This run uses the ASAP7 PDK with modified .lib files. The gates' delay, capacitance and power values were changed, so the results differ from those of the original ASAP7. The other PDK files (.lef, .gds, wire RC) are unchanged.

## src/rtl/pwm_pkg.sv

```systemverilog
// Shared definitions for blocks slaved to a pwm period: ramp FSM states, default
// width and the saturating step-toward-target helper.
package pwm_pkg;

   localparam int unsigned DefWidth = 8;

   typedef enum logic [0:0] {StIdle, StRamp} ramp_state_e;

   // Moves cur toward tgt by at most stp; stp == 0 jumps. Never overshoots.
   function automatic logic [31:0] step_toward(input logic [31:0] cur,
                                               input logic [31:0] tgt,
                                               input logic [31:0] stp);
      logic [31:0] diff;
      diff = (tgt >= cur) ? (tgt - cur) : (cur - tgt);
      if ((stp == 32'd0) || (diff <= stp)) begin
         return tgt;
      end else if (tgt > cur) begin
         return cur + stp;
      end else begin
         return cur - stp;
      end
   endfunction

endpackage

```

## src/rtl/pwm_period_tick.sv

```systemverilog
// Mirror of the pwm period counter; strobes eop_o on the last count of each period.
module pwm_period_tick
   import pwm_pkg::*;
#(
   parameter int unsigned WIDTH = DefWidth
) (
   input  logic clk_i,
   input  logic rst_i,
   input  logic en_i,
   output logic eop_o
);

   logic [WIDTH-1:0] cnt_q, cnt_d;

   always_comb begin
      cnt_d = en_i ? cnt_q + WIDTH'(1) : '0;
   end

   always_ff @(posedge clk_i or negedge rst_i) begin
      if (!rst_i) begin
         cnt_q <= '0;
      end else begin
         cnt_q <= cnt_d;
      end
   end

   assign eop_o = en_i & (&cnt_q);

endmodule

```

## src/rtl/pwm_duty_ramp.sv

```systemverilog
// Duty-cycle ramp feeding a pwm val_i: walks val_o toward an accepted target in
// bounded steps, updating only on pwm period boundaries.
module pwm_duty_ramp
   import pwm_pkg::*;
#(
   parameter int unsigned WIDTH = DefWidth,
   parameter int unsigned DIV_W = 8
) (
   input  logic             clk_i,
   input  logic             rst_i,
   input  logic             en_i,
   input  logic [WIDTH-1:0] tgt_i,
   input  logic [WIDTH-1:0] step_i,
   input  logic [DIV_W-1:0] div_i,
   input  logic             tgt_valid_i,
   output logic             tgt_ready_o,
   output logic [WIDTH-1:0] val_o,
   output logic             busy_o,
   output logic             done_o
);

   ramp_state_e      state_q, state_d;
   logic [WIDTH-1:0] val_q, val_d, tgt_q, tgt_d, step_q, step_d, stepped;
   logic [DIV_W-1:0] div_q, div_d, dcnt_q, dcnt_d, div_eff;
   logic             done_q, done_d;
   logic             eop, accept;

   pwm_period_tick #(
      .WIDTH(WIDTH)
   ) u_tick (
      .clk_i(clk_i),
      .rst_i(rst_i),
      .en_i (en_i),
      .eop_o(eop)
   );

   assign tgt_ready_o = (state_q == StIdle) & en_i;
   assign accept      = tgt_valid_i & tgt_ready_o;
   assign div_eff     = (div_i == '0) ? DIV_W'(1) : div_i;
   assign stepped     = WIDTH'(step_toward(32'(val_q), 32'(tgt_q), 32'(step_q)));

   always_comb begin
      state_d = state_q;
      val_d   = val_q;
      tgt_d   = tgt_q;
      step_d  = step_q;
      div_d   = div_q;
      dcnt_d  = dcnt_q;
      done_d  = 1'b0;
      if (!en_i) begin
         // Disable abandons any ramp; the next one soft-starts from zero.
         state_d = StIdle;
         val_d   = '0;
      end else begin
         unique case (state_q)
            StIdle: begin
               if (accept) begin
                  tgt_d  = tgt_i;
                  step_d = step_i;
                  div_d  = div_eff;
                  dcnt_d = div_eff - DIV_W'(1);
                  if (tgt_i == val_q) begin
                     done_d = 1'b1;
                  end else begin
                     state_d = StRamp;
                  end
               end
            end
            StRamp: begin
               if (eop) begin
                  if (dcnt_q != '0) begin
                     dcnt_d = dcnt_q - DIV_W'(1);
                  end else begin
                     val_d  = stepped;
                     dcnt_d = div_q - DIV_W'(1);
                     if (stepped == tgt_q) begin
                        state_d = StIdle;
                        done_d  = 1'b1;
                     end
                  end
               end
            end
            default: state_d = StIdle;
         endcase
      end
   end

   always_ff @(posedge clk_i or negedge rst_i) begin
      if (!rst_i) begin
         state_q <= StIdle;
         val_q   <= '0;
         tgt_q   <= '0;
         step_q  <= '0;
         div_q   <= '0;
         dcnt_q  <= '0;
         done_q  <= 1'b0;
      end else begin
         state_q <= state_d;
         val_q   <= val_d;
         tgt_q   <= tgt_d;
         step_q  <= step_d;
         div_q   <= div_d;
         dcnt_q  <= dcnt_d;
         done_q  <= done_d;
      end
   end

   assign val_o  = val_q;
   assign busy_o = (state_q == StRamp);
   assign done_o = done_q;

endmodule

```

## config.mk

```make
export PLATFORM = asap7
export DESIGN_NAME = pwm_duty_ramp
export DESIGN_NICKNAME = d
export VERILOG_FILES = /design/src/rtl/pwm_pkg.sv /design/src/rtl/pwm_period_tick.sv /design/src/rtl/pwm_duty_ramp.sv
export SDC_FILE = /design/constraint.sdc
export NUM_CORES = 1
export LEC_CHECK = 0
export ABC_AREA = 1
export CAP_MARGIN = 20
export CORE_AREA = 2 2 15.4 15.6
export CORNER = TC
export DETAILED_ROUTE_END_ITERATION = 12
export DIE_AREA = 0 0 17.4 17.6
export DONT_BUFFER_PORTS = 1
export PLACE_DENSITY = 0.59
export SYNTH_ARGS = -nofsm -noshare
export SYNTH_HDL_FRONTEND = slang
export SYNTH_HIERARCHICAL = 1
export SYNTH_MINIMUM_KEEP_SIZE = 0
export SYNTH_SLANG_ARGS = --single-unit
export TC_NLDM_LIB_FILES = /design/modified/asap7sc7p5t_AO_RVT_TT_nldm_211120.lib /design/modified/asap7sc7p5t_INVBUF_RVT_TT_nldm_220122.lib /design/modified/asap7sc7p5t_OA_RVT_TT_nldm_211120.lib /design/modified/asap7sc7p5t_SIMPLE_RVT_TT_nldm_211120.lib /design/modified/asap7sc7p5t_SEQ_RVT_TT_nldm_220123.lib
```

## constraint.sdc

```tcl
# times in ps, capacitances in fF
create_clock -name clk_i -period 370 [get_ports clk_i]
set_input_delay 18.5 -clock clk_i [delete_from_list [all_inputs] [get_ports clk_i]]
set_output_delay 18.5 -clock clk_i [all_outputs]
set_load 2 [all_outputs]
```

## asap7_excerpts/config.mk

```make
# Some lines of asap7/config.mk
# A value set with ?= is a default, which the design's own settings replace.
export DONT_USE_CELLS          = *x1p*_ASAP7* *xp*_ASAP7*
export DONT_USE_CELLS          += SDF* ICG*
export PLACE_DENSITY ?= 0.60
export MIN_ROUTING_LAYER       ?= M2
export MIN_CLK_ROUTING_LAYER   ?= M4
export MAX_ROUTING_LAYER       ?= M7
```

## asap7_excerpts/tech.lef

```lef
# Some lines of asap7/lef/asap7_tech_1x_201209.lef
LAYER M1
  TYPE ROUTING ;
  DIRECTION VERTICAL ;
  PITCH 0.036 ;
  WIDTH 0.018 ;
END M1
LAYER M2
  TYPE ROUTING ;
  DIRECTION HORIZONTAL ;
  WIDTH 0.018 ;
  PITCH 0.045 0.036 ;
END M2
LAYER M3
  TYPE ROUTING ;
  DIRECTION VERTICAL ;
  PITCH 0.036 ;
  WIDTH 0.018 ;
END M3
LAYER M4
  TYPE ROUTING ;
  DIRECTION HORIZONTAL ;
  PITCH 0.048 ;
  WIDTH 0.024 ;
END M4
LAYER M5
  TYPE ROUTING ;
  DIRECTION VERTICAL ;
  PITCH 0.048 ;
  WIDTH 0.024 ;
END M5
LAYER M6
  TYPE ROUTING ;
  DIRECTION HORIZONTAL ;
  PITCH 0.064 ;
  WIDTH 0.032 ;
END M6
LAYER M7
  TYPE ROUTING ;
  DIRECTION VERTICAL ;
  PITCH 0.064 ;
  WIDTH 0.032 ;
  TYPE ROUTING ;
  DIRECTION VERTICAL ;
END M7
# Some lines of asap7/lef/asap7sc7p5t_28_R_1x_220121a.lef
SITE asap7sc7p5t
  CLASS CORE ;
  SIZE 0.054 BY 0.270 ;
END asap7sc7p5t
```

## asap7_excerpts/setRC.tcl

```tcl
# Some lines of asap7/setRC.tcl
# kohm/um and fF/um, for estimates until the routed wires are extracted.
set_layer_rc -layer M2 -resistance 4.62311E-02 -capacitance 1.84542E-01
set_layer_rc -layer M3 -resistance 3.63251E-02 -capacitance 1.53955E-01
set_layer_rc -layer M4 -resistance 2.03083E-02 -capacitance 1.89434E-01
set_layer_rc -layer M5 -resistance 1.93005E-02 -capacitance 1.71593E-01
set_layer_rc -layer M6 -resistance 1.18619E-02 -capacitance 1.76146E-01
set_layer_rc -layer M7 -resistance 1.25311E-02 -capacitance 1.47030E-01
set_wire_rc -signal -resistance 3.23151E-02 -capacitance 1.73323E-01
set_wire_rc -clock -resistance 5.13971E-02 -capacitance 1.44549E-01
```

## asap7_excerpts/modified/cells.lib

```liberty
/* Modified .lib (not the original ASAP7 values) */
/* Excerpt of the modified library that the flow read. Cells: for some kinds of gate, the type with
   the most instances after synthesis of run 1. Some cells of the worst setup path after layout of
   run 1 are included. Delay tables are given for some arcs of that path, cut to the rows and
   columns near its slews and loads. Where several tables fit an arc's edges, the slowest sets its
   delay; tables that set no delay on this path are left out. The other tables are samples, cut to
   their first index points. All files have the units and conditions of the first. Everything else
   is left out. */
/* /design/modified/asap7sc7p5t_AO_RVT_TT_nldm_211120.lib (modified) */
library (asap7sc7p5t_AO_RVT_TT_nldm_211120) {
  delay_model : table_lookup;
  capacitive_load_unit (1,ff);
  leakage_power_unit : "1pW";
  time_unit : "1ps";
  voltage_unit : "1V";
  input_threshold_pct_fall : 50;
  input_threshold_pct_rise : 50;
  nom_voltage : 0.7;
  output_threshold_pct_fall : 50;
  output_threshold_pct_rise : 50;
  slew_lower_threshold_pct_fall : 10;
  slew_lower_threshold_pct_rise : 10;
  slew_upper_threshold_pct_fall : 90;
  slew_upper_threshold_pct_rise : 90;
  lu_table_template (delay_template_7x7_x1) {
    variable_1 : input_net_transition;
    variable_2 : total_output_net_capacitance;
  }
  cell (AO21x1_ASAP7_75t_R) {
    area : 0.08748;
    leakage_power () {
      value : 140.746;
    }
    pin (Y) {
      direction : output;
      function : "(A1 * A2) + (B)";
      timing () {
        related_pin : "A1";
        timing_sense : positive_unate;
        timing_type : combinational;
        cell_rise (delay_template_7x7_x1) {
          index_1 ("5, 10");
          index_2 ("0.72, 1.44");
          values ( \
            "17.3334, 20.7354", \
            "18.4851, 21.8855" \
          );
        }
      }
    }
    pin (A1) {
      direction : input;
      capacitance : 0.650549;
      rise_capacitance : 0.650549;
      fall_capacitance : 0.64055;
    }
    pin (A2) {
      direction : input;
      capacitance : 0.666923;
      rise_capacitance : 0.666923;
      fall_capacitance : 0.666444;
    }
    pin (B) {
      direction : input;
      capacitance : 0.667762;
      rise_capacitance : 0.660477;
      fall_capacitance : 0.667762;
    }
  }
}
/* /design/modified/asap7sc7p5t_INVBUF_RVT_TT_nldm_220122.lib (modified) */
library (asap7sc7p5t_INVBUF_RVT_TT_nldm_211120) {
  lu_table_template (delay_template_7x7_x1) {
    variable_1 : input_net_transition;
    variable_2 : total_output_net_capacitance;
  }
  cell (BUFx2_ASAP7_75t_R) {
    area : 0.0729;
    leakage_power () {
      value : 256.481;
    }
    pin (Y) {
      direction : output;
      function : "A";
      timing () {
        related_pin : "A";
        timing_sense : positive_unate;
        timing_type : combinational;
        cell_rise (delay_template_7x7_x1) {
          index_1 ("5, 10, 20");
          index_2 ("1.44, 2.88, 5.76");
          values ( \
            "11.9974, 14.3463, 18.579", \
            "13.2567, 15.5563, 19.8666", \
            "15.5454, 17.8605, 22.0746" \
          );
        }
      }
    }
    pin (A) {
      direction : input;
      capacitance : 0.609078;
      rise_capacitance : 0.609078;
      fall_capacitance : 0.609022;
    }
  }
  cell (INVx1_ASAP7_75t_R) {
    area : 0.04374;
    leakage_power () {
      value : 70.0876;
    }
    pin (Y) {
      direction : output;
      function : "!A";
      timing () {
        related_pin : "A";
        timing_sense : negative_unate;
        timing_type : combinational;
        cell_fall (delay_template_7x7_x1) {
          index_1 ("20, 40");
          index_2 ("1.44, 2.88");
          values ( \
            "11.7694, 16.1935", \
            "15.6839, 21.6332" \
          );
        }
      }
    }
    pin (A) {
      direction : input;
      capacitance : 0.669522;
      rise_capacitance : 0.669522;
      fall_capacitance : 0.669219;
    }
  }
}
/* /design/modified/asap7sc7p5t_OA_RVT_TT_nldm_211120.lib (modified) */
library (asap7sc7p5t_OA_RVT_TT_nldm_211120) {
  lu_table_template (delay_template_7x7_x1) {
    variable_1 : input_net_transition;
    variable_2 : total_output_net_capacitance;
  }
  cell (OA21x2_ASAP7_75t_R) {
    area : 0.10206;
    leakage_power () {
      value : 197.382;
    }
    pin (Y) {
      direction : output;
      function : "(A1 * B) + (A2 * B)";
      timing () {
        related_pin : "A1";
        timing_sense : positive_unate;
        timing_type : combinational;
        cell_rise (delay_template_7x7_x1) {
          index_1 ("5, 10, 20");
          index_2 ("1.44, 2.88, 5.76");
          values ( \
            "22.0866, 25.9483, 32.6509", \
            "23.6792, 27.5382, 34.2325", \
            "27.1454, 30.9459, 37.652" \
          );
        }
      }
    }
    pin (A1) {
      direction : input;
      capacitance : 0.615699;
      rise_capacitance : 0.607331;
      fall_capacitance : 0.615699;
    }
    pin (A2) {
      direction : input;
      capacitance : 0.649229;
      rise_capacitance : 0.648156;
      fall_capacitance : 0.649229;
    }
    pin (B) {
      direction : input;
      capacitance : 0.635646;
      rise_capacitance : 0.635646;
      fall_capacitance : 0.627273;
    }
  }
}
/* /design/modified/asap7sc7p5t_SIMPLE_RVT_TT_nldm_211120.lib (modified) */
library (asap7sc7p5t_SIMPLE_RVT_TT_nldm_211120) {
  lu_table_template (delay_template_7x7_x1) {
    variable_1 : input_net_transition;
    variable_2 : total_output_net_capacitance;
  }
  power_lut_template (power_template_7x7_x1) {
    variable_1 : input_transition_time;
    variable_2 : total_output_net_capacitance;
  }
  cell (AND2x2_ASAP7_75t_R) {
    area : 0.08748;
    leakage_power () {
      value : 187.233;
    }
    pin (Y) {
      direction : output;
      function : "(A * B)";
      timing () {
        related_pin : "B";
        timing_sense : positive_unate;
        timing_type : combinational;
        cell_rise (delay_template_7x7_x1) {
          index_1 ("5, 10, 20");
          index_2 ("1.44, 2.88, 5.76");
          values ( \
            "12.0202, 14.2598, 18.1614", \
            "13.046, 15.2814, 19.1691", \
            "14.9359, 17.1547, 21.054" \
          );
        }
      }
    }
    pin (A) {
      direction : input;
      capacitance : 0.468826;
      rise_capacitance : 0.468826;
      fall_capacitance : 0.456;
    }
    pin (B) {
      direction : input;
      capacitance : 0.510532;
      rise_capacitance : 0.510244;
      fall_capacitance : 0.510532;
    }
  }
  cell (FAx1_ASAP7_75t_R) {
    area : 0.20412;
    pin (CON) {
      direction : output;
      function : "(!A * !B) + (!A * !CI) + (!B * !CI)";
      timing () {
        related_pin : "B";
        timing_sense : negative_unate;
        timing_type : combinational;
        when : "(!A * CI)";
        cell_rise (delay_template_7x7_x1) {
          index_1 ("20, 40");
          index_2 ("0.72, 1.44, 2.88");
          values ( \
            "14.3476, 17.7032, 24.2168", \
            "17.8962, 21.3117, 27.8262" \
          );
        }
      }
    }
    pin (SN) {
      direction : output;
      function : "(A * B * !CI) + (A * !B * CI) + (!A * B * CI) + (!A * !B * !CI)";
    }
    pin (A) {
      direction : input;
      capacitance : 2.15581;
      rise_capacitance : 2.15148;
      fall_capacitance : 2.15581;
    }
    pin (B) {
      direction : input;
      capacitance : 2.35612;
      rise_capacitance : 2.35511;
      fall_capacitance : 2.35612;
    }
    pin (CI) {
      direction : input;
      capacitance : 1.76346;
      rise_capacitance : 1.76091;
      fall_capacitance : 1.76346;
    }
  }
  cell (MAJx2_ASAP7_75t_R) {
    area : 0.13122;
    leakage_power () {
      value : 350.021;
    }
    pin (Y) {
      direction : output;
      function : "(A * B) + (A * C) + (B * C)";
    }
    pin (A) {
      direction : input;
      capacitance : 0.705189;
      rise_capacitance : 0.70476;
      fall_capacitance : 0.705189;
    }
    pin (B) {
      direction : input;
      capacitance : 1.3307;
      rise_capacitance : 1.32015;
      fall_capacitance : 1.3307;
    }
    pin (C) {
      direction : input;
      capacitance : 1.13163;
      rise_capacitance : 1.13163;
      fall_capacitance : 1.13065;
    }
  }
  cell (NAND2x1_ASAP7_75t_R) {
    area : 0.08748;
    leakage_power () {
      value : 138.678;
    }
    pin (Y) {
      direction : output;
      function : "(!A) + (!B)";
      timing () {
        related_pin : "A";
        timing_sense : negative_unate;
        timing_type : combinational;
        cell_rise (delay_template_7x7_x1) {
          index_1 ("5, 10, 20");
          index_2 ("0.72, 1.44, 2.88");
          values ( \
            "10.896, 14.0084, 20.0789", \
            "12.6971, 15.9117, 21.962", \
            "16.5382, 19.6922, 25.8175" \
          );
        }
      }
    }
    pin (A) {
      direction : input;
      capacitance : 1.11891;
      rise_capacitance : 1.11891;
      fall_capacitance : 1.07799;
    }
    pin (B) {
      direction : input;
      capacitance : 1.11907;
      rise_capacitance : 1.11739;
      fall_capacitance : 1.11907;
    }
  }
  cell (NOR2x1_ASAP7_75t_R) {
    area : 0.08748;
    leakage_power () {
      value : 80.4215;
    }
    pin (Y) {
      direction : output;
      function : "(!A * !B)";
      internal_power () {
        related_pin : "B";
        rise_power (power_template_7x7_x1) {
          index_1 ("5, 10");
          index_2 ("0.72, 1.44");
          values ( \
            "0.228081, 0.232551", \
            "0.22085, 0.227728" \
          );
        }
      }
    }
    pin (A) {
      direction : input;
      capacitance : 0.841142;
      rise_capacitance : 0.809544;
      fall_capacitance : 0.841142;
    }
    pin (B) {
      direction : input;
      capacitance : 0.854431;
      rise_capacitance : 0.854431;
      fall_capacitance : 0.852356;
    }
  }
  cell (NOR3x1_ASAP7_75t_R) {
    area : 0.16038;
    pin (Y) {
      direction : output;
      function : "(!A * !B * !C)";
      timing () {
        related_pin : "C";
        timing_sense : negative_unate;
        timing_type : combinational;
        cell_rise (delay_template_7x7_x1) {
          index_1 ("10, 20");
          index_2 ("0.72, 1.44");
          values ( \
            "8.36237, 10.1672", \
            "9.79383, 11.6611" \
          );
        }
      }
    }
    pin (A) {
      direction : input;
      capacitance : 1.10531;
      rise_capacitance : 1.10531;
      fall_capacitance : 1.10272;
    }
    pin (B) {
      direction : input;
      capacitance : 1.0737;
      rise_capacitance : 1.03065;
      fall_capacitance : 1.0737;
    }
    pin (C) {
      direction : input;
      capacitance : 1.03757;
      rise_capacitance : 0.989982;
      fall_capacitance : 1.03757;
    }
  }
  cell (OR5x1_ASAP7_75t_R) {
    area : 0.11664;
    leakage_power () {
      value : 65.2988;
    }
    pin (Y) {
      direction : output;
      function : "(A) + (B) + (C) + (D) + (E)";
      timing () {
        related_pin : "A";
        timing_sense : positive_unate;
        timing_type : combinational;
        cell_rise (delay_template_7x7_x1) {
          index_1 ("5, 10, 20");
          index_2 ("0.72, 1.44");
          values ( \
            "16.7067, 19.9758", \
            "18.4556, 21.6988", \
            "21.7983, 25.0173" \
          );
        }
      }
    }
    pin (A) {
      direction : input;
      capacitance : 0.573494;
      rise_capacitance : 0.573494;
      fall_capacitance : 0.57198;
    }
    pin (B) {
      direction : input;
      capacitance : 0.52133;
      rise_capacitance : 0.508553;
      fall_capacitance : 0.52133;
    }
    pin (C) {
      direction : input;
      capacitance : 0.519487;
      rise_capacitance : 0.506343;
      fall_capacitance : 0.519487;
    }
    pin (D) {
      direction : input;
      capacitance : 0.520186;
      rise_capacitance : 0.507316;
      fall_capacitance : 0.520186;
    }
    pin (E) {
      direction : input;
      capacitance : 0.561598;
      rise_capacitance : 0.547795;
      fall_capacitance : 0.561598;
    }
  }
  cell (TIEHIx1_ASAP7_75t_R) {
    area : 0.04374;
    leakage_power () {
      value : 0.89437;
    }
    pin (H) {
      direction : output;
      function : "1";
    }
  }
  cell (XOR2x2_ASAP7_75t_R) {
    area : 0.16038;
    leakage_power () {
      value : 358.942;
    }
    pin (Y) {
      direction : output;
      function : "(A * !B) + (!A * B)";
      timing () {
        related_pin : "A";
        timing_sense : negative_unate;
        timing_type : combinational;
        when : "B";
        cell_fall (delay_template_7x7_x1) {
          index_1 ("5, 10");
          index_2 ("1.44, 2.88");
          values ( \
            "20.4011, 22.7393", \
            "21.6244, 23.9684" \
          );
        }
      }
      internal_power () {
        related_pin : "B";
        when : "!A";
        rise_power (power_template_7x7_x1) {
          index_1 ("5, 10");
          index_2 ("1.44, 2.88");
          values ( \
            "0.154486, 0.159317", \
            "0.1523, 0.157398" \
          );
        }
      }
    }
    pin (A) {
      direction : input;
      capacitance : 0.782711;
      rise_capacitance : 0.713275;
      fall_capacitance : 0.782711;
    }
    pin (B) {
      direction : input;
      capacitance : 0.826226;
      rise_capacitance : 0.826226;
      fall_capacitance : 0.819686;
    }
  }
}
/* /design/modified/asap7sc7p5t_SEQ_RVT_TT_nldm_220123.lib (modified) */
library (asap7sc7p5t_SEQ_RVT_TT_nldm_220123) {
  lu_table_template (delay_template_7x7) {
    variable_1 : input_net_transition;
    variable_2 : total_output_net_capacitance;
  }
  power_lut_template (passive_power_template_7x1) {
    variable_1 : input_transition_time;
  }
  cell (DFFASRHQNx1_ASAP7_75t_R) {
    area : 0.37908;
    leakage_power () {
      value : 328.953;
    }
    pin (QN) {
      direction : output;
      function : "IQN";
      timing () {
        related_pin : "CLK";
        timing_sense : non_unate;
        timing_type : rising_edge;
        cell_fall (delay_template_7x7) {
          index_1 ("10, 20");
          index_2 ("2.88, 5.76");
          values ( \
            "43.4356, 51.8959", \
            "45.5529, 54.0148" \
          );
        }
      }
    }
    pin (CLK) {
      direction : input;
      capacitance : 0.393464;
      rise_capacitance : 0.393464;
      fall_capacitance : 0.391932;
      internal_power () {
        when : "(!D * !RESETN * !SETN * !QN)";
        rise_power (passive_power_template_7x1) {
          index_1 ("5, 10, 20");
          values ( \
            "0.272354, 0.26939, 0.264413" \
          );
        }
      }
    }
    pin (D) {
      direction : input;
      capacitance : 0.477427;
      rise_capacitance : 0.477427;
      fall_capacitance : 0.474942;
    }
    pin (RESETN) {
      direction : input;
      capacitance : 0.628821;
      rise_capacitance : 0.628821;
      fall_capacitance : 0.626725;
    }
    pin (SETN) {
      direction : input;
      capacitance : 0.917532;
      rise_capacitance : 0.915654;
      fall_capacitance : 0.917532;
    }
    ff (IQN,IQNN) {
      clear : "!SETN";
      clocked_on : "CLK";
      next_state : "!D";
      preset : "!RESETN";
    }
  }
}
```

# results with the modified .lib
# The excerpt's cells in the synthesized netlist of run 1
# synth_cell_usage
cell_type,n,area_um2
NOR2x1,173,15.134
INVx1,81,3.543
NOR3x1,52,8.340
DFFASRHQNx1,50,18.954
AND2x2,42,3.674
XOR2x2,31,4.972
AO21x1,29,2.537
MAJx2,11,1.443
OA21x2,11,1.123
BUFx2,8,0.583
FAx1,5,1.021
NAND2x1,3,0.262
TIEHIx1,2,0.087
OR5x1,1,0.117
other types (16),78,8.544
total,577,70.334

# Slew, load and delay along the final worst setup path of run 1
# Extracted parasitics: loads include the wires, and delays are computed at the effective capacitance, not at the whole load.
# layout_launch
path_type,flip-flop to flip-flop
launch_clk_at_ps,39.9
# layout_arcs
cell_type,pins,edges,wire_delay_in_ps,input_transition_ps,fanout,output_load_fF,arc_delay_ps,t_out_ps
DFFASRHQNx1,CLK -> QN,rise -> fall,0.0,18.7,4,3.83,47.9,87.8
XOR2x2,B -> Y,fall -> rise,0.2,28.8,6,5.98,39.7,127.8
NOR3x1,A -> Y,rise -> fall,0.4,25.5,2,2.60,13.4,141.6
INVx3,A -> Y,fall -> rise,0.3,18.5,3,5.21,13.6,155.4
NOR3x1,C -> Y,rise -> fall,0.5,17.7,2,2.91,14.6,170.5
NOR2x2,A -> Y,fall -> rise,0.4,19.1,3,2.17,9.1,179.9
AND2x2,B -> Y,rise -> rise,0.1,10.6,1,0.86,12.2,192.3
XOR2x2,A -> Y,rise -> fall,0.1,5.9,1,0.73,19.4,211.8
INVx1,A -> Y,fall -> rise,0.1,7.4,1,1.80,10.6,222.5
FAx1,CI -> CON,rise -> fall,0.1,16.5,1,2.39,15.7,238.4
FAx1,B -> CON,fall -> rise,0.1,24.4,3,2.23,22.0,260.5
INVx1,A -> Y,rise -> fall,0.2,33.2,1,2.39,17.9,278.5
FAx1,B -> CON,fall -> rise,0.1,21.1,1,0.73,14.6,293.3
INVx1,A -> Y,rise -> fall,0.0,20.5,2,1.64,12.4,305.7
AND2x2,A -> Y,fall -> fall,0.1,14.1,1,1.18,14.0,319.9
NOR3x1,A -> Y,fall -> rise,0.1,5.7,1,1.00,6.5,326.5
NOR2x1,B -> Y,rise -> fall,0.1,10.1,1,0.94,6.1,332.6
XOR2x2,A -> Y,fall -> rise,0.1,7.3,1,1.09,24.9,357.7
NOR3x1,B -> Y,rise -> fall,0.1,8.6,1,1.12,8.1,365.9
NOR3x1,C -> Y,fall -> rise,0.1,14.8,1,0.92,9.6,375.5
NOR2x1,B -> Y,rise -> fall,0.1,15.4,1,1.31,7.9,383.5
INVx2,A -> Y,fall -> rise,0.1,8.8,1,0.61,5.4,389.0
# layout_capture
t_arrival_ps,389.0
t_required_ps,401.2
setup_slack_ps,12.1

# results with the modified .lib
==> key figures, run 1 <==
Global route
  • First-pass GRT wire length: 2285 um
  • Pin count of the biggest net entering global routing: 51
  • Global route overflow: 0
  • Aggregate global-route resource usage: 5.696%
  • Vias in the first global route: 4724

Synth
  • Cells taking the most area after synthesis: DFFASRHQNx1 (27%), NOR2x1 (22%), NOR3x1 (12%), XOR2x2 (7.1%), AND2x2 (5.2%)
  • Gate count after technology mapping: 577
  • Count leader, synth: NOR2x1
  • Flip-flop and latch count after synthesis: 50
  • Post-synth top cells: NOR2x1 (173), INVx1 (81), NOR3x1 (52)
  • Cell Area, Synth: 70.33 sq um
  • Predominant post-synthesis flop cell: DFFASRHQNx1
  • Post-synthesis average cell area: 0.1219 sq um
  • Share of synthesized area occupied by flip-flops and latches: 26.95%
  • Number of warnings reported in the yosys synthesis log: 33
  • Top cell type's share of synthesized area: 26.95%
  • Async S/R FF share, synth: 100.0%
  • Distinct cells, synth: 30
  • Library cell occupying the most area in the post-synthesis netlist: DFFASRHQNx1

Placement
  • Detailed Place HPWL: 1110 um
  • Cell area after placement: 75.85 sq um
  • Placed instance count: 728
  • Last weighted congestion value of the routability-driven placer: 0.5676
  • Count of input and output buffers: 0

Layout
  • Final std cell area, no fill: 80.80 sq um
  • Antenna diode count: 0
  • Count of non-filler cells in the finished layout: 791
  • FILL cells: 930
  • Footprint of the multi-input gates: 45.82 sq um
  • Fraction of layout instances using a drive strength above 1: 32.61%
  • Signed area change from the synthesized netlist to the final layout: 14.88%
  • Net total in the final layout: 725
  • Sequential cell area in the final layout: 18.95 sq um

Setup path
  • Biggest fanout along the worst timing path: 6
  • Startpoint class of the critical path: flop
  • Worst path arrival time: 389 ps
  • Endpoint class of the critical path: flop
  • Critical Setup Path Class: flop to flop
  • Required arrival time at the worst endpoint: 401 ps

Routing
  • TritonRoute pass-1 iters: 4
  • Drt first-iter violations: 105
  • Via/cell ratio: 6.128
  • DRC violation count after routing: 0
  • Routed WL: 1419 um
  • Vias post-DR: 4847
  • Routed length per placed instance: 1.794 um
  • ANT nets after route: 0

Clock tree
  • Clock tree from TritonCTS: done
  • Maximum buffer depth of the clock tree: 2
  • Number of levels in the clock H-tree: 2
  • Sinks on the clock net: 50
  • Clock transition at the registers of the reported paths: 19 ps
  • Worst skew pair latency: 40 ps
  • Number of clock buffers inserted by TritonCTS: 5
  • Root cell of the clock tree: BUFx4

STA
  • Post-route clock period utilization: 96.72%
  • Final hold violation count: 0
  • Minimum hold slack: 2.532 ps
  • Worst slew margin relative to its limit: 54.34%
  • Final setup violation count: 0
  • Max Transition Viols Final: 0
  • Clock Skew: 3.168 ps
  • Transition time at the pin with the least slew margin: 146.1 ps
  • Total negative slack: 0 ps
  • Crit path time final: 357.9 ps
  • Achievable frequency: 2794 MHz

Die
  • Core footprint: 176.5 sq um
  • Overall die width: 17.40 um
  • Num rows: 49
  • Floorplan die height: 17.60 um
  • Total I/O pin count: 39
  • Starting Density: 39.86%
  • Area enclosed by the die boundary: 306.2 sq um

Run status
  • Status: finished clean

Min path
  • Type of the tightest min-delay check: primary input to flop

Power and ir drop
  • Switching share of power: 44.88%
  • Sequential power share: 26.3%
  • Clock network fraction of design power: 11.2%
  • Proportion of power drawn by combinational gates: 62.5%
  • Net switching component of the power: 317.1 uW
  • Worst IR Drop VDD: 2058 uV
  • Internal power: 389.5 uW
  • Pwr/cell area: 8745 nW/um^2
  • Leakage: 70.58 nW

Job
  • Max-capacitance violation count: 0
-- final timing paths --
kind	startpoint	slack (ps)	depth (start not counted)	endpoint
min in group asynchronous	rst_i	9	1	u_tick/cnt_q[3]
worst min register to register	u_tick/cnt_q[7]	44	3	u_tick/cnt_q[7]
worst max register to register	tgt_q[6]	12	21	val_o[6]
max in group asynchronous	rst_i	332	1	val_o[7]
worst max-delay path	tgt_q[6]	12	21	val_o[6]
worst min-delay path	tgt_i[5]	3	2	tgt_q[5]
-- state kept, by name, indices dropped and copies added (netlist names) --
| signal | flops |
|---|---|
| tgt_q | 8 |
| u_tick/cnt_q | 8 |
| step_q | 8 |
| div_q | 8 |
| done_o | 1 |
| busy_o | 1 |
| val_o | 8 |
| dcnt_q | 8 |
-- area by class of cell --
type	count	share of cell area, %
tap	98	3.537
timing repair buffer	69	6.550
clock buffer	8	1.010
inverter	102	6.027
multi-input combinational	414	56.71
tie	50	2.707
sequential	50	23.46
-- power groups by stage --
stage | sequential (mW) | combinational [mW] | clock, mW
6_report | 0.186 | 0.442 | 0.0791
5_1_grt | 0.188 | 0.465 | 0.0860
4_1_cts | 0.186 | 0.437 | 0.0803
3_5_place_dp | 0.189 | 0.417 | 0
3_3_place_gp | 0.188 | 0.414 | 0
2_1_floorplan | 0.183 | 0.381 | 0
-- routing by layer --
layer	wire [um]	part of all wire (%)	vias up	GRT usage, %
M1	-	-	1944	-
M2	531	37	2694	11.73
M3	730	51	178	12.48
M4	106	7.5	31	1.722
M5	50	3.5	0	1.528
M6	0	0	0	0
M7	0	0	-	0
-- worst max-delay path: stages (launching register included) --
cell and delay, ps:
DFFASRHQNx1 48, XOR2x2 40, NOR3x1 13, INVx3 14, NOR3x1 15, NOR2x2 9, AND2x2 12, XOR2x2 19
INVx1 11, FAx1 16, FAx1 22, INVx1 18, FAx1 15, INVx1 12, AND2x2 14, NOR3x1 6
NOR2x1 6, XOR2x2 25, NOR3x1 8, NOR3x1 10, NOR2x1 8, INVx2 5
-- kinds of logic after synthesis --
group                      synth area share (%)
adders and majority gates                 3.503
xor gates and xnor gates                  7.774
DFF                                       26.95
AOI/OAI and AO/OA                         7.525
other                                    0.1244
buffers and inverters                     7.939
and+or+nand+nor                           46.19
-- cell usage in the layout (no fill, tap or decap), types with 2 or more instances in the layout --
cell type,count
NOR2x1,171
INVx1,80
NOR3x1,52
BUFx2,52
DFFASRHQNx1,50
TIEHIx1,50
AND2x2,42
XOR2x2,31
AO21x1,29
INVx2,18
BUFx3,18
NOR2x2,14
AND3x1,13
MAJx2,11
OA21x2,11
OA211x2,8
AOI21x1,6
AND4x1,5
FAx1,5
BUFx4,5
INVx3,3
AND3x2,3
NAND2x1,3
NOR3x2,2
AND3x4,2
XNOR2x2,2
-- timing repair --
item	CTS	global route
setup buffers	0	4
endpoints found under the setup margin	0	1
endpoints found under the hold margin	82	3
hold buffers	48	3
resized for setup	0	2
-- metrics by stage --
| stage | util (%) | setup WS [ps] | total power [mW] |
|---|---|---|---|
| final | 45.79 | 12.14 | 0.7066 |
| after global routing | 45.79 | -0.5771 | 0.7389 |
| after CTS | 45.43 | 6.669 | 0.7035 |
| after detailed placement | 42.98 | 10.03 | 0.6051 |
| after global placement | 42.98 | 14.22 | 0.6022 |
| after floorplan | - | 5.104 | 0.5646 |
No activity file was read; power rests on OpenSTA's default activity.
==> run 2, diff against run 1 <==
- ABC_AREA: 1 -> unset
- CORE_AREA: 2 2 15.4 15.6 -> 2 2 15.1 15.3
- DIE_AREA: 0 0 17.4 17.6 -> 0 0 17.1 17.3
# results with the modified .lib
==> run 2 against run 1 <==
The flow now finishes with violations (negative setup slack). Clock power increased by 68%. Sequential power fell by 4%. Critical path type unchanged. Clock skew up 1.4 ps.
==> key figures, run 2 <==
Synth
  • Compound-Gate Fraction of Synth Area: 28.21% (+21 points)
  • Number of warnings reported in the yosys synthesis log: 33 (unchanged)
  • Library cell occupying the most area in the post-synthesis netlist: DFFASRHQNx1
  • Cell Area, Synth: 67.40 sq um (-4.2%)
  • Predominant post-synthesis flop cell: DFFASRHQNx1
  • Share of the synthesized netlist area taken by xor and xnor gates: 10.25% (+2.5 points)
  • Arithmetic-cell share of the synthesized area counting full adders, half adders and majority gates: 2.098% (-1.4 points)
  • Combinational family with the most area after synthesis: compound AO/OA/AOI/OAI gates
  • Distinct cells, synth: 52 (+73%)
  • Post-synth top cells: DFFASRHQNx1 (50), AO21x1 (40), NAND2x1 (37)
  • Top cell type's share of synthesized area: 28.12% (+1.2 points)
  • Cells taking the most area after synthesis: DFFASRHQNx1 (28%), XNOR2x2 (6.4%), AO21x1 (5.2%), NAND2x1 (4.8%), AND2x2 (4.7%)
  • Count leader, synth: DFFASRHQNx1
  • Flip-flop and latch count after synthesis: 50 (unchanged)
  • Gate count after technology mapping: 500 (-13%)
  • Async S/R FF share, synth: 100.0% (unchanged)
  • Post-synthesis average cell area: 0.1348 sq um (+11%)
  • Share of synthesized area occupied by flip-flops and latches: 28.12% (+1.2 points)
  • Basic-gate share of the synthesized area counting and, or, nand and nor cells: 24.01% (-22 points)

Global route
  • Aggregate global-route resource usage: 6.796% (+1.1 points)
  • Vias in the first global route: 5117 (+8.3%)
  • Global route overflow: 0 (unchanged)
  • First-pass GRT wire length: 2629 um (+15%)
  • Pin count of the biggest net entering global routing: 51 (unchanged)

Routing
  • M4 wire length: 128 um (+21%)
  • Total length of routed M3 wires: 893 um (+22%)
  • Routed WL: 1698 um (+20%)
  • Sum of routed wire segments on M2: 636 um (+20%)
  • TritonRoute pass-1 iters: 4 (unchanged)
  • Vias post-DR: 5432 (+12%)
  • Routed length per placed instance: 2.169 um (+21%)
  • Via/cell ratio: 6.937 (+13%)
  • ANT nets after route: 0 (unchanged)
  • DRC violation count after routing: 0 (unchanged)
  • Drt first-iter violations: 108 (+2.9%)

Clock tree
  • Number of levels in the clock H-tree: 2 (unchanged)
  • Clock transition at the registers of the reported paths: 21 ps (+2 ps)
  • Clock tree from TritonCTS: done
  • Root cell of the clock tree: BUFx4
  • Number of clock buffers inserted by TritonCTS: 5 (unchanged)
  • Worst skew pair latency: 43 ps (+3 ps)
  • Sinks on the clock net: 50 (unchanged)
  • Maximum buffer depth of the clock tree: 2 (unchanged)

Layout
  • Commonest non-fill, non-tap cell in the layout: BUFx3
  • Fraction of layout instances using a drive strength above 1: 48.47% (+16 points)
  • Footprint of the multi-input gates: 44.29 sq um (-3.3%)
  • Antenna diode count: 0 (unchanged)
  • Signed area change from the synthesized netlist to the final layout: 27.58%
  • FILL cells: 938 (+0.86%)
  • Sequential cell area in the final layout: 18.95 sq um (unchanged)
  • Final core utilization: 50.99% (+5.2 points)
  • Most used cells in the layout excluding fill and tap cells: BUFx3 (101), DFFASRHQNx1 (50), TIEHIx1 (50), AO21x1 (40), BUFx2 (38)
  • Net total in the final layout: 719 (-0.83%)

STA
  • Final setup violation count: 10 (+10)
  • Max Transition Viols Final: 0 (unchanged)
  • Transition time at the pin with the least slew margin: 158.9 ps (+12.74 ps)
  • Post-route clock period utilization: 131.7% (+35 points)
  • Final setup slack of the worst path: -117.4 ps (-129.6 ps)
  • RSZ-0062 raised after global routing: yes
  • Achievable frequency: 2052 MHz (-27%)
  • Clock Skew: 4.552 ps (+1.385 ps)
  • Total negative slack: -761.4 ps (-761.4 ps)
  • Crit path time final: 487.4 ps (+129.6 ps)
  • Final hold violation count: 0 (unchanged)
  • Worst slew margin relative to its limit: 50.36% (-4.0 points)

Setup path
  • Worst-path cell chain: INVx2, NAND2x2, FAx1, INVx1, AOI22x1, AOI221x1, AOI211x1, NOR2x1, NOR2x1, XNOR2x2, FAx1, FAx1, INVx2, AND3x1, OA21x2, OR3x1, AOI221x1, OA21x2, AND3x1, OR4x1, OA211x2, OA31x2
  • Endpoint class of the critical path: flop
  • Startpoint class of the critical path: flop
  • Most common cell type on the critical path: FAx1
  • Biggest fanout along the worst timing path: 4 (-2)
  • Required arrival time at the worst endpoint: 409 ps (+8 ps)
  • Cell with the largest stage delay on the worst path: DFFASRHQNx1
  • Critical Setup Path Class: flop to flop
  • Worst path arrival time: 526 ps (+137 ps)
  • Maximum cell stage delay along the critical path: 42 ps (-5 ps)

Min path
  • Type of the tightest min-delay check: primary input to async pin

Power and ir drop
  • Worst IR Drop VDD: 2541 uV (+23%)
  • Total Power Consumption: 781.2 uW (+11%)
  • Pwr/cell area: 9084 nW/um^2 (+3.9%)
  • Leakage: 105.4 nW (+49%)

Placement
  • Last weighted congestion value of the routability-driven placer: 0.5764 (+1.6%)
  • Count of input and output buffers: 0 (unchanged)
  • Detailed Place HPWL: 1288 um (+16%)
  • Pre-CTS WS: -135.9 ps (-145.9 ps)

Die
  • Core footprint: 168.7 sq um (-4.4%)
  • Area enclosed by the die boundary: 295.8 sq um (-3.4%)
  • Floorplan die height: 17.30 um (-1.7%)
  • Starting Density: 39.96% (+0.11 points)
  • Total I/O pin count: 39 (unchanged)
  • Num rows: 48 (-2.0%)
  • Overall die width: 17.10 um (-1.7%)

Run status
  • Violated checks: negative setup slack
  • Status: finished, violations left

Job
  • Max-capacitance violation count: 0 (unchanged)
-- run 2: metal layers --
metal / vias up / track usage (%) / share of wire, %
M2: 3085 / 14.27 / 37
M4: 33 / 1.949 / 7.5
M6: 0 / 0 / 0
M3: 226 / 15.00 / 53
M1: 2088 / - / -
M7: - / 0 / 0
M5: 0 / 1.368 / 2.4
-- run 2: area by class of cell --
type / instances / share of cell area [%]
timing repair buffer: 154 / 16.01
sequential: 50 / 22.04
inverter: 47 / 2.798
tie: 50 / 2.543
tap: 96 / 3.255
multi-input combinational: 378 / 51.51
clock buffer: 8 / 1.848
-- run 2: cell families (layout without fill, tap and decap cells) --
logic type	count (synthesis)	count (layout)
other	2	50
adder cells (fa/ha/maj)	8	8
AO/OA/AOI/OAI	155	155
flip-flops	50	50
XOR/XNOR	43	43
AND/OR/NAND/NOR	172	172
buffers and inverters	70	209
-- run 2: worst paths after layout --
check | depth (start not counted) | start | to | slack [ps]
max in group asynchronous | 1 | rst_i | u_tick/cnt_q[1] | 327
min in group clk_i | 3 | tgt_i[2] | tgt_q[2] | 4
worst max-delay path | 22 | tgt_q[0] | val_o[7] | -117
worst min register to register | 1 | div_q[0] | div_q[0] | 41
worst max register to register | 22 | tgt_q[0] | val_o[7] | -117
worst min-delay path | 1 | rst_i | val_o[7] | 3
-- run 2: where the power goes --
group | switching [mW] | leakage, nW | internal (mW)
Combinational | 0.227 | 91.6 | 0.242
Sequential | 0.0243 | 9.41 | 0.155
Clock | 0.0565 | 4.39 | 0.0763
Total | 0.308 | 105 | 0.473
-- run 2: timing repair --
action / 4_1_cts / 5_1_grt
pin swaps: 23 / 10
setup buffers: 14 / 4
endpoints found under the hold margin: 83 / 0
hold buffers: 38 / 0
setup endpoints to repair: 10 / 10
resized for setup: 8 / 1
-- run 2: through the flow --
stage / instance area [sq um] / hold WS, ps / cells
floorplan: 69.93 / 5.167 / 548
global placement: 79.36 / 8.064 / 720
detailed placement: 79.36 / 8.007 / 720
CTS: 85.67 / 2.523 / 780
global route: 85.99 / 2.534 / 783
finish: 85.99 / 3.424 / 783
-- run 2: worst max-delay path, delay by kind of cell, from the launching register on --
family	cells	cell delay (ps)
adder cells (fa/ha/maj)	3	57
AO/OA/AOI/OAI	8	194
buffers and inverters	3	44
AND/OR/NAND/NOR	7	116
XOR/XNOR	1	30
flip-flops	1	42
==> run 3, diff against run 2 <==
- CAP_MARGIN: 20 -> 40
- SYNTH_HIERARCHICAL: 1 -> unset
- SYNTH_MINIMUM_KEEP_SIZE: 0 -> unset
# results with the modified .lib
==> run 3 against run 2 <==
Critical path type unchanged. Register-to-register slack gained 46 ps. Non-clock buffer count grew 7. The flow still finishes with violations (negative setup slack). Area after synthesis shrank 0.73%. First-iteration DRC count grew 68%. Synthesized cell count grew 0.40%.
==> key figures, run 3 <==
Layout
  • Sequential cell area in the final layout: 18.95 sq um (unchanged)
  • Signed area change from the synthesized netlist to the final layout: 28.07%
  • Net total in the final layout: 730 (+1.5%)
  • Fraction of layout instances using a drive strength above 1: 48.14% (-0.33 points)
  • Most used cells in the layout excluding fill and tap cells: BUFx3 (111), DFFASRHQNx1 (50), TIEHIx1 (50), AO21x1 (41)
  • Footprint of the multi-input gates: 44.10 sq um (-0.43%)
  • Commonest non-fill, non-tap cell in the layout: BUFx3
  • FILL cells: 911 (-2.9%)
  • Antenna diode count: 0 (unchanged)

STA
  • Transition time at the pin with the least slew margin: 167.8 ps (+8.909 ps)
  • Achievable frequency: 2265 MHz (+10%)
  • Crit path time final: 441.5 ps (-45.91 ps)
  • Final hold violation count: 0 (unchanged)
  • Clock Skew: 3.365 ps (-1.188 ps)
  • Final setup violation count: 10 (unchanged)
  • RSZ-0062 raised after global routing: yes
  • Final setup slack of the worst path: -71.51 ps (+45.91 ps)
  • Max Transition Viols Final: 0 (unchanged)
  • Worst slew margin relative to its limit: 47.57% (-2.8 points)
  • Post-route clock period utilization: 119.3% (-12 points)

Setup path
  • Buffers and inverters on the worst path: 4 (+1)
  • Cell with the largest stage delay on the worst path: OR5x1
  • Startpoint class of the critical path: flop
  • Endpoint class of the critical path: flop
  • Biggest fanout along the worst timing path: 5 (+1)
  • Worst path arrival time: 479 ps (-47 ps)
  • Maximum cell stage delay along the critical path: 54 ps (+12 ps)
  • Slack of the worst reg-to-reg path: -72 ps (+46 ps)
  • Critical Setup Path Class: flop to flop
  • Gate family responsible for the most delay along the worst path: compound AO/OA/AOI/OAI gates
  • Required arrival time at the worst endpoint: 407 ps (about the same)
  • Most common cell type on the critical path: BUFx6f
  • Worst-path cell chain: BUFx6f, BUFx6f, AO211x2, AO221x1, AO32x1, BUFx6f, OR2x6, AO31x2, AO22x2, OR5x1, AO21x2, BUFx6f, AO21x1, AO32x1

Global route
  • First-pass GRT wire length: 2701 um (+2.7%)
  • Vias in the first global route: 5229 (+2.2%)
  • Global route overflow: 0 (unchanged)
  • Aggregate global-route resource usage: 7.011% (+0.22 points)
  • Pin count of the biggest net entering global routing: 51 (unchanged)

Placement
  • Last weighted congestion value of the routability-driven placer: 0.5934 (+2.9%)
  • Detailed Place HPWL: 1368 um (+6.2%)
  • Pre-CTS WS: -72.09 ps (+63.79 ps)
  • Count of input and output buffers: 0 (unchanged)

Synth
  • Post-synthesis average cell area: 0.1333 sq um (-1.1%)
  • Predominant post-synthesis flop cell: DFFASRHQNx1
  • Cells taking the most area after synthesis: DFFASRHQNx1 (28%), AO21x1 (5.5%), XNOR2x2 (5.3%), AND2x2 (5.1%), XOR2x2 (4.3%)
  • Flip-flop and latch count after synthesis: 50 (unchanged)
  • Count leader, synth: DFFASRHQNx1
  • Cell Area, Synth: 66.91 sq um (-0.73%)
  • Async S/R FF share, synth: 100.0% (unchanged)
  • Library cell occupying the most area in the post-synthesis netlist: DFFASRHQNx1
  • Share of synthesized area occupied by flip-flops and latches: 28.33% (+0.21 points)
  • Distinct cells, synth: 46 (-12%)
  • Top cell type's share of synthesized area: 28.33% (+0.21 points)
  • Post-synth top cells: DFFASRHQNx1 (50), AO21x1 (42), AND2x2 (39)
  • Gate count after technology mapping: 502 (+0.40%)
  • Number of warnings reported in the yosys synthesis log: 1 (-97%)

Power and ir drop
  • Worst IR Drop VDD: 2066 uV (-19%)
  • Pwr/cell area: 8553 nW/um^2 (-5.9%)
  • Total Power Consumption: 732.8 uW (-6.2%)
  • Leakage: 107.7 nW (+2.2%)

Die
  • Core footprint: 168.7 sq um (unchanged)
  • Overall die width: 17.10 um (unchanged)
  • Total I/O pin count: 39 (unchanged)
  • Num rows: 48 (unchanged)
  • Starting Density: 39.67% (-0.29 points)
  • Area enclosed by the die boundary: 295.8 sq um (unchanged)
  • Floorplan die height: 17.30 um (unchanged)

Clock tree
  • Number of clock buffers inserted by TritonCTS: 5 (unchanged)
  • Worst skew pair latency: 42 ps (about the same)
  • Clock tree from TritonCTS: done
  • Maximum buffer depth of the clock tree: 2 (unchanged)
  • Clock transition at the registers of the reported paths: 20 ps (about the same)
  • Sinks on the clock net: 50 (unchanged)
  • Root cell of the clock tree: BUFx4
  • Number of levels in the clock H-tree: 2 (unchanged)

Routing
  • Via/cell ratio: 7.118 (+2.6%)
  • Drt first-iter violations: 181 (+68%)
  • TritonRoute pass-1 iters: 4 (unchanged)
  • Routed length per placed instance: 2.228 um (+2.7%)
  • Vias post-DR: 5652 (+4.1%)
  • ANT nets after route: 0 (unchanged)
  • Routed WL: 1769 um (+4.2%)
  • DRC violation count after routing: 0 (unchanged)

Run status
  • Status: finished, violations left
  • Violated checks: negative setup slack

Job
  • Max-capacitance violation count: 0 (unchanged)

Min path
  • Type of the tightest min-delay check: primary input to async pin
run 3: layout make-up:
| cell class | instances | share of cell area, % |
|---|---|---|
| Clock inverter | 1 | 0.1191 |
| Tap cell | 96 | 3.267 |
| Inverter | 44 | 2.705 |
| Timing Repair Buffer | 161 | 16.52 |
| Sequential cell | 50 | 22.12 |
| Tie cell | 50 | 2.552 |
| Multi-Input combinational cell | 385 | 51.47 |
| Clock buffer | 7 | 1.242 |
run 3: final timing paths:
check	startpoint	to	cells after the start
setup / recovery	val_o[0]	val_o[5]	14
hold / removal	rst_i	tgt_q[7]	1
setup reg to reg	val_o[0]	val_o[5]	14
hold reg to reg	div_q[0]	div_q[0]	1
max in group asynchronous	rst_i	val_o[3]	1
min in group clk_i	tgt_i[2]	tgt_q[2]	3
run 3: report_power, final:
group          internal [mW]  total [mW]  switching [mW]
Sequential             0.155       0.183          0.0278
Clock                 0.0500       0.103          0.0532
Combinational          0.231       0.447           0.215
Total                  0.436       0.733           0.296
run 3: cells by family after synthesis:
family	synth area share, %
buf+inv	6.319
simple gates	24.56
fa+ha+maj	2.114
flops	28.33
compound gates	29.03
xor+xnor	9.588
other cells	0.06537
run 3: worst reg2reg max path: cells and delay by family (launching register included):
kind | cells | stage delay, ps
AOI/OAI and AO/OA | 8 | 246
DFF | 1 | 43
buffers and inverters | 4 | 65
and+or+nand+nor | 2 | 84
run 3: per-layer routing:
metal	GRT usage [%]	up-vias	wire length (um)
M7	0	-	0
M3	15.12	342	907
M4	1.923	28	173
M5	1.422	0	35
M2	15.21	3146	651
M1	-	2136	-
M6	0	0	0
run 3: timing repair:
item | CTS | global route
gates cloned | 0 | 2
hold endpoints to repair | 83 | 0
pin swaps | 13 | 15
hold buffers | 39 | 0
setup buffers | 4 | 6
endpoints found under the setup margin | 10 | 10
resized for setup | 1 | 10
run 3: per-stage QoR:
stage | area [sq um] | setup TNS (ps) | std cells | utilization (%) | hold WS, ps
finish | 85.69 | -682.4 | 794 | 50.80 | 0.9117
global route | 85.69 | -755.2 | 794 | 50.80 | 2.594
CTS | 84.64 | -627.9 | 786 | 50.18 | 3.518
detailed placement | 80.22 | -620.8 | 735 | 47.56 | 7.730
global placement | 80.22 | -570.1 | 735 | 47.56 | 8.003
floorplan | 69.40 | -583.9 | 551 | - | 5.167
